===== src/rtl/mem_stage_ctrl.sv =====
// mem_stage_ctrl: MEM-stage controller. Runs loads and stores against a multi-cycle
// data memory through a req/ack handshake and holds the upstream pipeline with
// stall while an access is outstanding. Produces the registered MEM/WB payload.
//
// Optional feature: define MEM_TIMEOUT_EN to abort an access when dm_ack has not
// arrived within TIMEOUT WAIT cycles. The abort is reported as an exception.
//
// Ports:
//   clk, reset                 clock, asynchronous active-low reset
//   em_*                       EX/MEM pipeline register outputs
//   dm_req/we/addr/wdata       data-memory request, held stable until the ack edge
//   dm_ack, dm_rdata           memory completion pulse and read data
//   stall                      combinational hold for the IF/ID, ID/EX and EX/MEM enables
//   mw_*                       registered MEM/WB payload (mw_exc = misaligned or aborted)
module mem_stage_ctrl #(
    parameter int unsigned ADDR_W  = 32,
    parameter int unsigned DATA_W  = 32,
    parameter int unsigned TIMEOUT = 16
) (
    input  logic              clk,
    input  logic              reset,
    input  logic              em_mem_read,
    input  logic              em_mem_write,
    input  logic              em_reg_write,
    input  logic              em_mem_to_reg,
    input  logic [31:0]       em_alu_result,
    input  logic [31:0]       em_store_data,
    input  logic [4:0]        em_rd,
    output logic              dm_req,
    output logic              dm_we,
    output logic [ADDR_W-1:0] dm_addr,
    output logic [DATA_W-1:0] dm_wdata,
    input  logic              dm_ack,
    input  logic [DATA_W-1:0] dm_rdata,
    output logic              stall,
    output logic              mw_reg_write,
    output logic              mw_mem_to_reg,
    output logic [31:0]       mw_alu_result,
    output logic [31:0]       mw_mem_data,
    output logic [4:0]        mw_rd,
    output logic              mw_exc
);

    localparam int unsigned XLEN = 32;

    typedef enum logic [0:0] {
        S_IDLE = 1'b0,
        S_WAIT = 1'b1
    } state_t;

    // A zero timeout would abort before the first WAIT cycle completes.
    if (TIMEOUT == 0) begin : g_timeout_invalid
        logic cfg_invalid;
        assign cfg_invalid = 1'b1;
    end

    state_t state;
    state_t state_nxt;

    logic            is_mem;
    logic            is_store;
    logic            is_load;
    logic            aligned;
    logic            stall_int;
    logic            mw_load;
    logic            mw_exc_nxt;
    logic [XLEN-1:0] mw_data_nxt;
    logic            dm_start;
    logic            dm_done;
    logic            timeout_hit;

    // Both read and write set is treated as a store.
    assign is_mem   = em_mem_read | em_mem_write;
    assign is_store = em_mem_write;
    assign is_load  = em_mem_read & ~em_mem_write;
    assign aligned  = (em_alu_result[1:0] == 2'b00);

`ifdef MEM_TIMEOUT_EN
    localparam int unsigned CNT_W = $clog2(TIMEOUT + 1);

    logic [CNT_W-1:0] to_cnt;

    // Count WAIT cycles without ack; cleared on every entry to WAIT.
    always_ff @(posedge clk or negedge reset) begin
        if (!reset) begin
            to_cnt <= '0;
        end else if (dm_start) begin
            to_cnt <= '0;
        end else if (state == S_WAIT && !dm_ack) begin
            to_cnt <= to_cnt + CNT_W'(1);
        end
    end

    assign timeout_hit = (state == S_WAIT) && !dm_ack && (to_cnt == CNT_W'(TIMEOUT - 1));
`else
    assign timeout_hit = 1'b0;
`endif

    // State register.
    always_ff @(posedge clk or negedge reset) begin
        if (!reset) begin
            state <= S_IDLE;
        end else begin
            state <= state_nxt;
        end
    end

    // Next state, stall and MEM/WB capture decisions.
    always_comb begin
        state_nxt   = state;
        stall_int   = 1'b0;
        mw_load     = 1'b0;
        mw_exc_nxt  = 1'b0;
        mw_data_nxt = '0;
        dm_start    = 1'b0;
        dm_done     = 1'b0;
        case (state)
            S_IDLE: begin
                if (is_mem && aligned) begin
                    stall_int = 1'b1;
                    dm_start  = 1'b1;
                    state_nxt = S_WAIT;
                end else begin
                    // Non-memory op, or misaligned access which never reaches memory.
                    mw_load    = 1'b1;
                    mw_exc_nxt = is_mem;
                end
            end
            S_WAIT: begin
                stall_int = ~dm_ack;
                if (dm_ack) begin
                    mw_load     = 1'b1;
                    mw_data_nxt = is_load ? XLEN'(dm_rdata) : '0;
                    dm_done     = 1'b1;
                    state_nxt   = S_IDLE;
                end else if (timeout_hit) begin
                    stall_int  = 1'b0;
                    mw_load    = 1'b1;
                    mw_exc_nxt = 1'b1;
                    dm_done    = 1'b1;
                    state_nxt  = S_IDLE;
                end
            end
            default: begin
                state_nxt = S_IDLE;
            end
        endcase
    end

    // Reset forces the hold off even though the EX/MEM inputs may still show an access.
    assign stall = stall_int & reset;

    // Memory request registers; launched on the IDLE->WAIT edge, held until completion.
    always_ff @(posedge clk or negedge reset) begin
        if (!reset) begin
            dm_req   <= 1'b0;
            dm_we    <= 1'b0;
            dm_addr  <= '0;
            dm_wdata <= '0;
        end else if (dm_start) begin
            dm_req   <= 1'b1;
            dm_we    <= is_store;
            dm_addr  <= ADDR_W'(em_alu_result);
            dm_wdata <= DATA_W'(em_store_data);
        end else if (dm_done) begin
            dm_req <= 1'b0;
            dm_we  <= 1'b0;
        end
    end

    // MEM/WB payload register; an exception suppresses the register-file write.
    always_ff @(posedge clk or negedge reset) begin
        if (!reset) begin
            mw_reg_write  <= 1'b0;
            mw_mem_to_reg <= 1'b0;
            mw_alu_result <= '0;
            mw_mem_data   <= '0;
            mw_rd         <= '0;
            mw_exc        <= 1'b0;
        end else if (mw_load) begin
            mw_reg_write  <= em_reg_write & ~mw_exc_nxt;
            mw_mem_to_reg <= em_mem_to_reg;
            mw_alu_result <= em_alu_result;
            mw_mem_data   <= mw_data_nxt;
            mw_rd         <= em_rd;
            mw_exc        <= mw_exc_nxt;
        end
    end

endmodule


===== config.mk =====
export PLATFORM = asap7
export DESIGN_NAME = mem_stage_ctrl
export DESIGN_NICKNAME = d
export VERILOG_FILES = /design/src/rtl/mem_stage_ctrl.sv
export SDC_FILE = /design/constraint.sdc
export NUM_CORES = 1
export LEC_CHECK = 0
export BUFFER_PORTS_ARGS = -buffer_cell BUFx2_ASAP7_75t_R
export CAP_MARGIN = 20
export CORE_ASPECT_RATIO = 1.2
export CORE_UTILIZATION = 53
export CORNER = WC
export DETAILED_ROUTE_END_ITERATION = 8
export HOLD_SLACK_MARGIN = 15.0
export PLACE_DENSITY = 0.78
export SLEW_MARGIN = 25
export SYNTH_ARGS = -nofsm -noshare
export SYNTH_HDL_FRONTEND = slang
export SYNTH_SLANG_ARGS = --single-unit

===== constraint.sdc =====
# times in ps, capacitances in fF
create_clock -name clk -period 510 [get_ports clk]
set_clock_uncertainty 20 [all_clocks]
set_input_delay 25.5 -clock clk [delete_from_list [all_inputs] [get_ports clk]]
set_output_delay 25.5 -clock clk [all_outputs]
set_load 10 [all_outputs]

* After elaboration in Yosys (flattened, before gate mapping) *
Index checks and enable logic that the tools add are counted.
Widths: inputs -> output; s select.

word-level totals
  flip-flop bits (word level) = 139
  input bits = 108
  output and inout port bits = 139
  logic and storage cells = 39

cells by class
  multiplexer cells = 17
  bitwise logic cells = 8
  reduce and logical (&&, ||, !) cells = 3

operator list
  operator           number
  $mux 32            3
  $mux 1             10
  $pmux 1 s2         4
  $not 1->1          4
  $and 1x1->1        3
  $logic_not 2->1    1
  $reduce_bool 2->1  1
  $logic_and 1x1->1  1
  $or 1x1->1         1

* Longest topological paths before layout *
Gate-level depths: netlist (run 1).

  depth after elaboration = 6
  gate-level depth with buffers = 6
  depth with buffers taken out = 3

* Least setup slack after synthesis (run 1) *
No wires, ideal clock.

  path type = register to register
  start = register state
  end = register mw_alu_result[24]
  setup time = 34.1 ps
  arrival = 316.4 ps
  data required time = 455.9 ps
  path slack = 139.5 ps
  stages on the path, launching flop included = 7
  buffers on the path = 3
  period minus slack after synthesis = 370.5 ps
  cells stage by stage = DFFASRHQNx1 BUFx6f INVx1 BUFx2 BUFx2 AND3x1 OR4x1

on the way
  cells in the longest elaborated chain, start to end = 2

ends and longest elaborated chain
  what                    RTL line  source
  start, declared         57        state_t state;
  start signal, assigned  104       state <= state_nxt;
  $not 1->1               -
  $pmux 1 s2 *            117       case (state)
  end signal, assigned    183       mw_alu_result <= em_alu_result;
  end, declared           38        output logic [31:0] mw_alu_result,

Mark *: on every way between the ends. The rest lies on a longest branch, timed or not.
A chain may end at the register's enable or synchronous reset.

* Worst setup path after layout (run 1) *
  start = register state
  end = register dm_wdata[31]

on the way
  cells in the longest elaborated chain, start to end = 1

ends and longest elaborated chain
  what                  RTL line  source
  $mux 1                117
  end signal, assigned  164       dm_wdata <= DATA_W'(em_store_data);
  end, declared         32        output logic [DATA_W-1:0] dm_wdata,

No other way between the ends.

==> flow_summary.json, run 1 <==
{
  "status": "completed",
  "hp-start": "dm_rdata[17]",
  "wire_per_inst_um": 2.42,
  "synth_cell_types": 21,
  "htree_levels": 4,
  "drtIter0Drc": 432,
  "ys_top_cells_by_count": "INVx1 (140), DFFASRHQNx1 (139), AND4x1 (98)",
  "maxCapViolCount": 0,
  "initial_core_util_pct": 54.3,
  "drc": 0,
  "cts_buffers": 17,
  "grt_pass1_wl_mm": 4.77,
  "hold_viol": 0,
  "fp.dieH_um": 17.1,
  "firstDrtPassIters": 6,
  "viasPerCell": 7.09,
  "async_flop_share_pct": 100,
  "synthCells": 713,
  "drtAntennaViolNets": 0,
  "critPathKind": "reg -> reg",
  "setup_slack_ps": 9.70,
  "pre_cts_slack_ps": 80.2,
  "grt-ovfl-total": 0,
  "finalCritPeriodShare_pct": 98.1,
  "ir_worst_vdd_v": 0.00258,
  "seq_area_frac_synth_pct": 52.2,
  "synthTopCellsByArea": "DFFASRHQNx1 (52%), AND4x1 (9.9%), INVx1 (6.1%), AO21x1 (5.6%), AO22x1 (4.5%)",
  "grt_pass1_vias": 9240,
  "pin_count": 247,
  "cp-start-kind": "register",
  "tightest_slew_ps": 222,
  "crit_slowest_cell": "BUFx2",
  "clockBufferDepth": 2,
  "syn_area_um2": 101,
  "yosys.area_share.simple_pct": 21.3,
  "syn_area_per_cell_um2": 0.142,
  "crit_top_cell": "BUFx2",
  "grt_use_total_pct": 14.8,
  "synthFlopType": "DFFASRHQNx1",
  "synth_compound_area_share_pct": 14.9,
  "yosys_warnings": 1,
  "critPathLaunch": "state$_DFF_PN0_",
  "totalPowerFinal_mw": 0.899,
  "required_ps": 580,
  "clk_latency_ps": 123,
  "via_count": 11700,
  "dieWidth_um": 14.6,
  "core_um2": 186,
  "synth_xor_area_share_pct": 0,
  "crit_arrival_ps": 570,
  "tritoncts": "built",
  "num_rows": 55,
  "synth_comb_area_leader": "simple AND/OR/NAND/NOR gates",
  "numPortBuffers": 246,
  "drv_slew": 0,
  "rr_startpoint": "state$_DFF_PN0_",
  "syn_to_final_growth_pct": 61.7,
  "grt_max_degree": 100,
  "cts_root_buf": "BUFx4",
  "end_kind": "register",
  "clk_pin_slew_worst_paths_ps": 27,
  "powerDensity_mw_per_mm2": 5510,
  "slew_headroom_pct": 30.6,
  "drive_above_1_share_pct": 54.7,
  "setup_viol": 0,
  "leakagePower_nw": 1810,
  "hpwl_mm": 1.70,
  "slowest_delay_ps": 104,
  "hp-class": "in -> reg",
  "nets": 1635,
  "yosysTopAreaCellShare_pct": 52.2,
  "cts.sinks": 139,
  "ys_ff_latch": 139,
  "path_cells": "BUFx3 -> BUFx2 -> BUFx2 -> AND4x1 -> BUFx2 -> AO21x1 -> BUFx2",
  "synthAdderAreaFrac_pct": 0,
  "gp_congestion": 0.572,
  "period_minus_slack_ps": 500,
  "timing.fmax_mhz": 2000,
  "critPathMaxFanout": 30,
  "num_antenna_cells": 0,
  "yosys.cell_count.top_type": "INVx1",
  "yosys.area.top_type": "DFFASRHQNx1",
  "whs_ps": 16.7,
  "wl_mm": 3.99,
  "die-area_um2": 250
}
[what timing repair did]
| action | in CTS | in global routing |
|---|---|---|
| setup endpoints to repair | 1 | 21 |
| hold buffers | 241 | 218 |
| endpoints found under the hold margin | 258 | 102 |
| setup buffers | 2 | 0 |
[layout by cell type (no fill, tap or decap), drive strengths merged]
cell       netlist  layout
AO21            65      65
DFFASRHQN      139     139
INV            140     153
OR3              2       2
OR2              3       3
NAND2            1       1
OR4             37      37
OA21             2       2
NOR2             4       4
AND3            38      38
AO22            35      35
AND4            98      98
OA211           37      37
BUF             70     746
TIEHI            1     139
AND2            40      40
AO31             1       1
[metrics by stage]
stage          utilization (%)  area [µm²]  std cells  setup TNS, ps
2_1_floorplan                -         107        851              0
3_3_place_gp              66.7         124       1155              0
3_5_place_dp              66.7         124       1155              0
4_1_cts                   78.9         147       1430              0
5_1_grt                   87.8         163       1650         -0.285
6_report                  87.8         163       1650              0
[logic make-up (layout without fill, tap and decap cells)]
family / after synthesis / after routing
buffers and inverters: 210 / 899
AO/OA/AOI/OAI: 140 / 140
other: 1 / 139
AND/OR/NAND/NOR: 223 / 223
flip-flops: 139 / 139
[worst max-delay path, delay by kind of cell (launching register included)]
| kind | cells | cell delay, ps |
|---|---|---|
| AND/OR/NAND/NOR | 1 | 80 |
| buffers and inverters | 5 | 242 |
| AO/OA/AOI/OAI | 1 | 25 |
| flip-flops | 1 | 95 |
[layout make-up]
class / instances / area (µm²)
flip-flops and latches: 139 / 52.7
tie cells: 139 / 6.08
repair buffers: 727 / 53.8
inverters: 140 / 6.14
clock buffers: 19 / 3.65
well taps: 110 / 3.21
fillers: 657 / 22.7
multi-input cells: 363 / 36.6
clock inverters: 13 / 1.14
[worst paths after layout]
| kind | to | slack [ps] | cells past startpoint |
|---|---|---|---|
| setup / recovery | dm_wdata[31]$_DFFE_PN0P_ | 10 | 7 |
| hold / removal | mw_mem_data[17]$_DFFE_PN0P_ | 17 | 6 |
| setup reg to reg | dm_wdata[31]$_DFFE_PN0P_ | 10 | 7 |
| hold reg to reg | dm_addr[0]$_DFFE_PN0P_ | 81 | 2 |
| max in group asynchronous | dm_addr[29]$_DFFE_PN0P_ | 355 | 8 |
| min in group asynchronous | dm_wdata[24]$_DFFE_PN0P_ | 35 | 6 |
[power by group]
part / switching (mW) / total (mW) / leakage, nW / internal [mW]
combinational: 0.265 / 0.404 / 1410 / 0.138
clock: 0.112 / 0.238 / 93.1 / 0.126
sequential: 0.0132 / 0.257 / 309 / 0.243
[layer usage]
metal  wire length, µm  track usage (%)  vias up  share of wire (%)
M7                   0                0        -                  0
M6                   2                0        0              0.050
M5                 241             5.36        4                6.0
M4                 696             4.58      256                 17
M3                2080             30.5     1635                 52
M2                 964             32.0     5856                 24
M1                   -                -     3951                  -
Note: power is estimated with default switching activity, not from simulation.
==> run 2, diff against run 1 <==
- MAX_ROUTING_LAYER: default -> M5
==> flow_summary.json, run 2 (synthesis gave the netlist of run 1 again) <==
{
  "wl_m2_mm": 1.03,
  "period_minus_slack_ps": 497,
  "clockBufferDepth": 2,
  "holdPathStages": 6,
  "wl_m3_mm": 2.09,
  "status": "completed",
  "critPathLaunch": "state$_DFF_PN0_",
  "wire_per_inst_um": 2.42,
  "whs_ps": 20.1,
  "p_seq_share_pct": 28.3,
  "layout_commonest_cell": "BUFx2",
  "r2r-end": "dm_wdata[22]$_DFFE_PN0P_",
  "hold_viol": 0,
  "timing.fmax_mhz": 2010,
  "cts_buffers": 17,
  "tritoncts": "built",
  "drc": 0,
  "comb_power_share_pct": 44.9,
  "gp_congestion": 0.649,
  "grt_setup_unrepaired": "no",
  "clk_latency_ps": 125,
  "reg2reg_slack_ps": 13,
  "grt_pass1_wl_mm": 4.77,
  "drive_above_1_share_pct": 55.6,
  "wl_mm": 4.06,
  "slew_headroom_pct": 29.7,
  "hpwl_mm": 1.72,
  "die-area_um2": 250,
  "top_layer": "M5",
  "crit_arrival_ps": 570,
  "internal_power_mw": 0.511,
  "initial_core_util_pct": 54.3,
  "numPortBuffers": 246,
  "totalPowerFinal_mw": 0.910,
  "finalCritPeriodShare_pct": 97.4,
  "final_cell_mix": "BUFx2 (744), INVx1 (139), DFFASRHQNx1 (139), TIEHIx1 (139), AND4x1 (98)",
  "setup_viol": 0,
  "grt_use_total_pct": 19.5,
  "end_kind": "register",
  "clk_pin_slew_worst_paths_ps": 25,
  "clockPowerShare_pct": 26.9,
  "core_um2": 186,
  "timing.setup.tns_ps": 0,
  "drtIter0Drc": 460,
  "required_ps": 583,
  "leakagePower_nw": 1850,
  "powerDensity_mw_per_mm2": 5470,
  "critPathMaxFanout": 72,
  "pin_count": 247,
  "maxCapViolCount": 0,
  "dieWidth_um": 14.6,
  "fp.dieH_um": 17.1,
  "firstDrtPassIters": 4,
  "num_antenna_cells": 0,
  "htree_levels": 4,
  "rr_startpoint": "state$_DFF_PN0_",
  "cp-start-kind": "register",
  "fin_util_pct": 89.4,
  "grt-ovfl-total": 0,
  "hp-start": "dm_rdata[22]",
  "drv_slew": 0,
  "power.switching_mw": 0.398,
  "reg2reg_depth": 6,
  "min_to": "mw_mem_data[22]$_DFFE_PN0P_",
  "num_rows": 55,
  "via_count": 11900,
  "hp-class": "in -> reg",
  "tightest_slew_ps": 225,
  "nets": 1664,
  "cts_root_buf": "BUFx4",
  "wl_m4_um": 679,
  "drtAntennaViolNets": 0,
  "grt_max_degree": 100,
  "grt_pass1_vias": 9027,
  "swShare_pct": 43.7,
  "ir_worst_vdd_v": 0.00254,
  "critPathKind": "reg -> reg",
  "viasPerCell": 7.06,
  "syn_to_final_growth_pct": 64.6,
  "cts.sinks": 139,
  "fillers": 587
}
==> run 2: layout make-up <==
type                            instances  area (µm²)  share of cell area (%)
Clock inverter                         14        1.81                    1.09
Inverter                              140        6.14                    3.69
Tap cell                              110        3.21                    1.93
Multi-Input combinational cell        364        36.8                    22.1
Tie cell                              139        6.08                    3.66
Timing Repair Buffer                  755        56.0                    33.7
Clock buffer                           18        3.54                    2.13
Sequential cell                       139        52.7                    31.7
==> run 2: worst max-delay path, stage by stage, from the launching register on <==
cell and delay [ps]:
DFFASRHQNx1 107, BUFx2 52, BUFx5 96, AND4x1 80
BUFx2 32, AO21x1 25, BUFx2 30
==> run 2: repair_timing <==
action,4_1_cts,5_1_grt
hold buffers,241,242
endpoints found under the hold margin,275,113
setup buffers,3,1
endpoints found under the setup margin,1,1
gates cloned,0,1
==> run 2: worst max path at each step <==
stage                                               end  slack [ps]  cells after the start
final                          dm_wdata[22]$_DFFE_PN0P_          13                      6
after global routing           dm_wdata[26]$_DFFE_PN0P_           6                      6
after CTS                                         stall           9                      4
after detailed placement              dm_we$_DFFE_PN0P_          78                      4
after global placement                dm_we$_DFFE_PN0P_          80                      4
after floorplan           mw_alu_result[24]$_DFFE_PN0P_         139                      6
==> run 2: metrics by stage <==
step	instances	cell area, µm²	worst slack, ps
3_5_place_dp	1155	124	77.7
4_1_cts	1431	147	9.23
3_3_place_gp	1155	124	79.6
6_report	1679	166	13.4
2_1_floorplan	851	107	139
5_1_grt	1679	166	5.85
==> run 2: per-layer routing <==
layer / global-route usage (%) / up-vias
M7: - / -
M6: - / 0
M5: 6.23 / 0
M4: 4.64 / 236
M3: 30.2 / 1595
M2: 32.4 / 6015
M1: - / 4012
==> run 2: power by group through the flow <==
stage	Combinational [mW]	Clock, mW	Sequential, mW
floorplan	0.256	0	0.257
global placement	0.324	0	0.258
detailed placement	0.324	0	0.259
CTS	0.358	0.239	0.255
global route	0.417	0.250	0.258
finish	0.409	0.244	0.257
==> run 3, diff against run 2 <==
- CORE_UTILIZATION: 53 -> 54
- CTS_BUF_LIST: default -> BUFx2_ASAP7_75t_R
- PLACE_DENSITY: 0.78 -> 0.8
- REMOVE_ABC_BUFFERS: default -> 1
==> flow_summary.json, run 3 (synthesis gave the netlist of run 1 again) <==
{
  "slowest_delay_ps": 108,
  "viasPerCell": 6.89,
  "num_antenna_cells": 0,
  "via_count": 11800,
  "firstDrtPassIters": 4,
  "leakagePower_nw": 1820,
  "ir_worst_vdd_v": 0.00225,
  "pre_cts_slack_ps": 78.2,
  "syn_to_final_growth_pct": 64.4,
  "crit_buf_inv": 5,
  "final_cell_mix": "BUFx2 (802), INVx1 (139), DFFASRHQNx1 (139), TIEHIx1 (139), AND4x1 (98)",
  "powerDensity_mw_per_mm2": 4830,
  "crit_top_cell": "BUFx2",
  "hold_viol": 0,
  "gp_congestion": 0.652,
  "grt_max_degree": 83,
  "cp-start-kind": "register",
  "wl_mm": 4.02,
  "numPortBuffers": 246,
  "wl_m4_um": 687,
  "htree_levels": 4,
  "grt_pass1_vias": 8992,
  "pin_count": 247,
  "setup_slack_ps": 2.17,
  "hpwl_mm": 1.70,
  "slew_headroom_pct": 31.6,
  "cts_buffers": 17,
  "tightest_slew_ps": 219,
  "drv_slew": 0,
  "grt_use_total_pct": 19.0,
  "fp.dieH_um": 17.0,
  "wire_per_inst_um": 2.34,
  "status": "completed",
  "cp_top_family": "buffers and inverters",
  "timing.setup.tns_ps": 0,
  "cts_root_buf": "BUFx2",
  "dieWidth_um": 14.5,
  "whs_ps": 25.2,
  "cts.sinks": 139,
  "critPathMaxFanout": 32,
  "regArea_um2": 52.7,
  "multi_input_area_um2": 36.6,
  "critPathKind": "reg -> reg",
  "finalCritPeriodShare_pct": 99.6,
  "clk_pin_slew_worst_paths_ps": 64,
  "grt-ovfl-total": 0,
  "period_minus_slack_ps": 508,
  "die-area_um2": 246,
  "initial_core_util_pct": 54.8,
  "drc": 0,
  "fin_util_pct": 90.1,
  "num_rows": 55,
  "nets": 1705,
  "wl_m2_mm": 1.01,
  "timing.fmax_mhz": 1970,
  "crit_slowest_cell": "DFFASRHQNx1",
  "wl_m3_mm": 2.08,
  "grt_pass1_wl_mm": 4.59,
  "setup_viol": 0,
  "end_kind": "register",
  "crit_arrival_ps": 591,
  "hp-class": "in -> reg",
  "place_inst": 1155,
  "totalPowerFinal_mw": 0.803,
  "drtAntennaViolNets": 0,
  "clk_latency_ps": 126,
  "maxCapViolCount": 0,
  "dpl_cell_area_um2": 124,
  "fillers": 561,
  "path_cells": "BUFx3 -> BUFx2 -> INVx2 -> AND4x1 -> BUFx2 -> AO22x1 -> BUFx2",
  "clockBufferDepth": 2,
  "layout_commonest_cell": "BUFx2",
  "final_cells": 1719,
  "design_area_um2": 166,
  "drtIter0Drc": 443,
  "drive_above_1_share_pct": 56.7,
  "core_um2": 184,
  "tritoncts": "built",
  "required_ps": 593
}
run 3: cell types whose count changed in the layout (fill, tap and decap cells not counted), moves of 3 or more:
cell,change
BUFx3,+6
INVx2,+5
BUFx10,-17
BUFx2,+58
INVx4,-5
BUFx5,-3
run 3: repair_timing:
action	4_1_cts	5_1_grt
cloned	0	0
hold buffers	240	283
endpoints found under the hold margin	227	153
endpoints found under the setup margin	1	28
setup buffers	2	6
run 3: power by group:
| group | internal (mW) | leakage, nW | switching [mW] | total (mW) |
|---|---|---|---|---|
| Sequential | 0.241 | 309 | 0.0134 | 0.255 |
| Combinational | 0.144 | 1480 | 0.266 | 0.412 |
| Clock | 0.0378 | 32.1 | 0.0975 | 0.135 |
| Total | 0.424 | 1820 | 0.377 | 0.803 |
run 3: tightest hold or removal path: stages:
cell and delay (ps):
BUFx2 23, BUFx2 27, BUFx2 27, BUFx2 27
BUFx2 27, AO22x1 28, BUFx2 27
run 3: per-layer routing:
metal | share of wire (%) | global-route usage [%] | up-vias
M7 | 0 | - | -
M6 | 0 | - | 0
M5 | 6.1 | 4.67 | 0
M4 | 17 | 5.28 | 230
M3 | 52 | 29.9 | 1578
M2 | 25 | 31.9 | 5943
M1 | - | - | 4090
run 3: path summary, 6_finish.rpt:
check,depth (start not counted),end,startpoint,slack [ps]
worst max-delay path,7,mw_mem_data[13]$_DFFE_PN0P_,state$_DFF_PN0_,2
worst min-delay path,7,mw_mem_data[31]$_DFFE_PN0P_,dm_rdata[31],25
worst max register to register,7,mw_mem_data[13]$_DFFE_PN0P_,state$_DFF_PN0_,2
worst min register to register,2,dm_req$_DFFE_PN0P_,dm_req$_DFFE_PN0P_,80
max in group asynchronous,10,mw_alu_result[18]$_DFFE_PN0P_,reset,254
min in group asynchronous,8,mw_mem_data[15]$_DFFE_PN0P_,reset,43
run 3: layout make-up:
type / instances / area share (%)
inverter: 140 / 3.69
tap: 110 / 1.93
clock buffer: 19 / 0.834
timing repair buffer: 797 / 35.6
tie: 139 / 3.66
sequential: 139 / 31.7
multi-input combinational: 363 / 22.0
clock inverter: 12 / 0.562
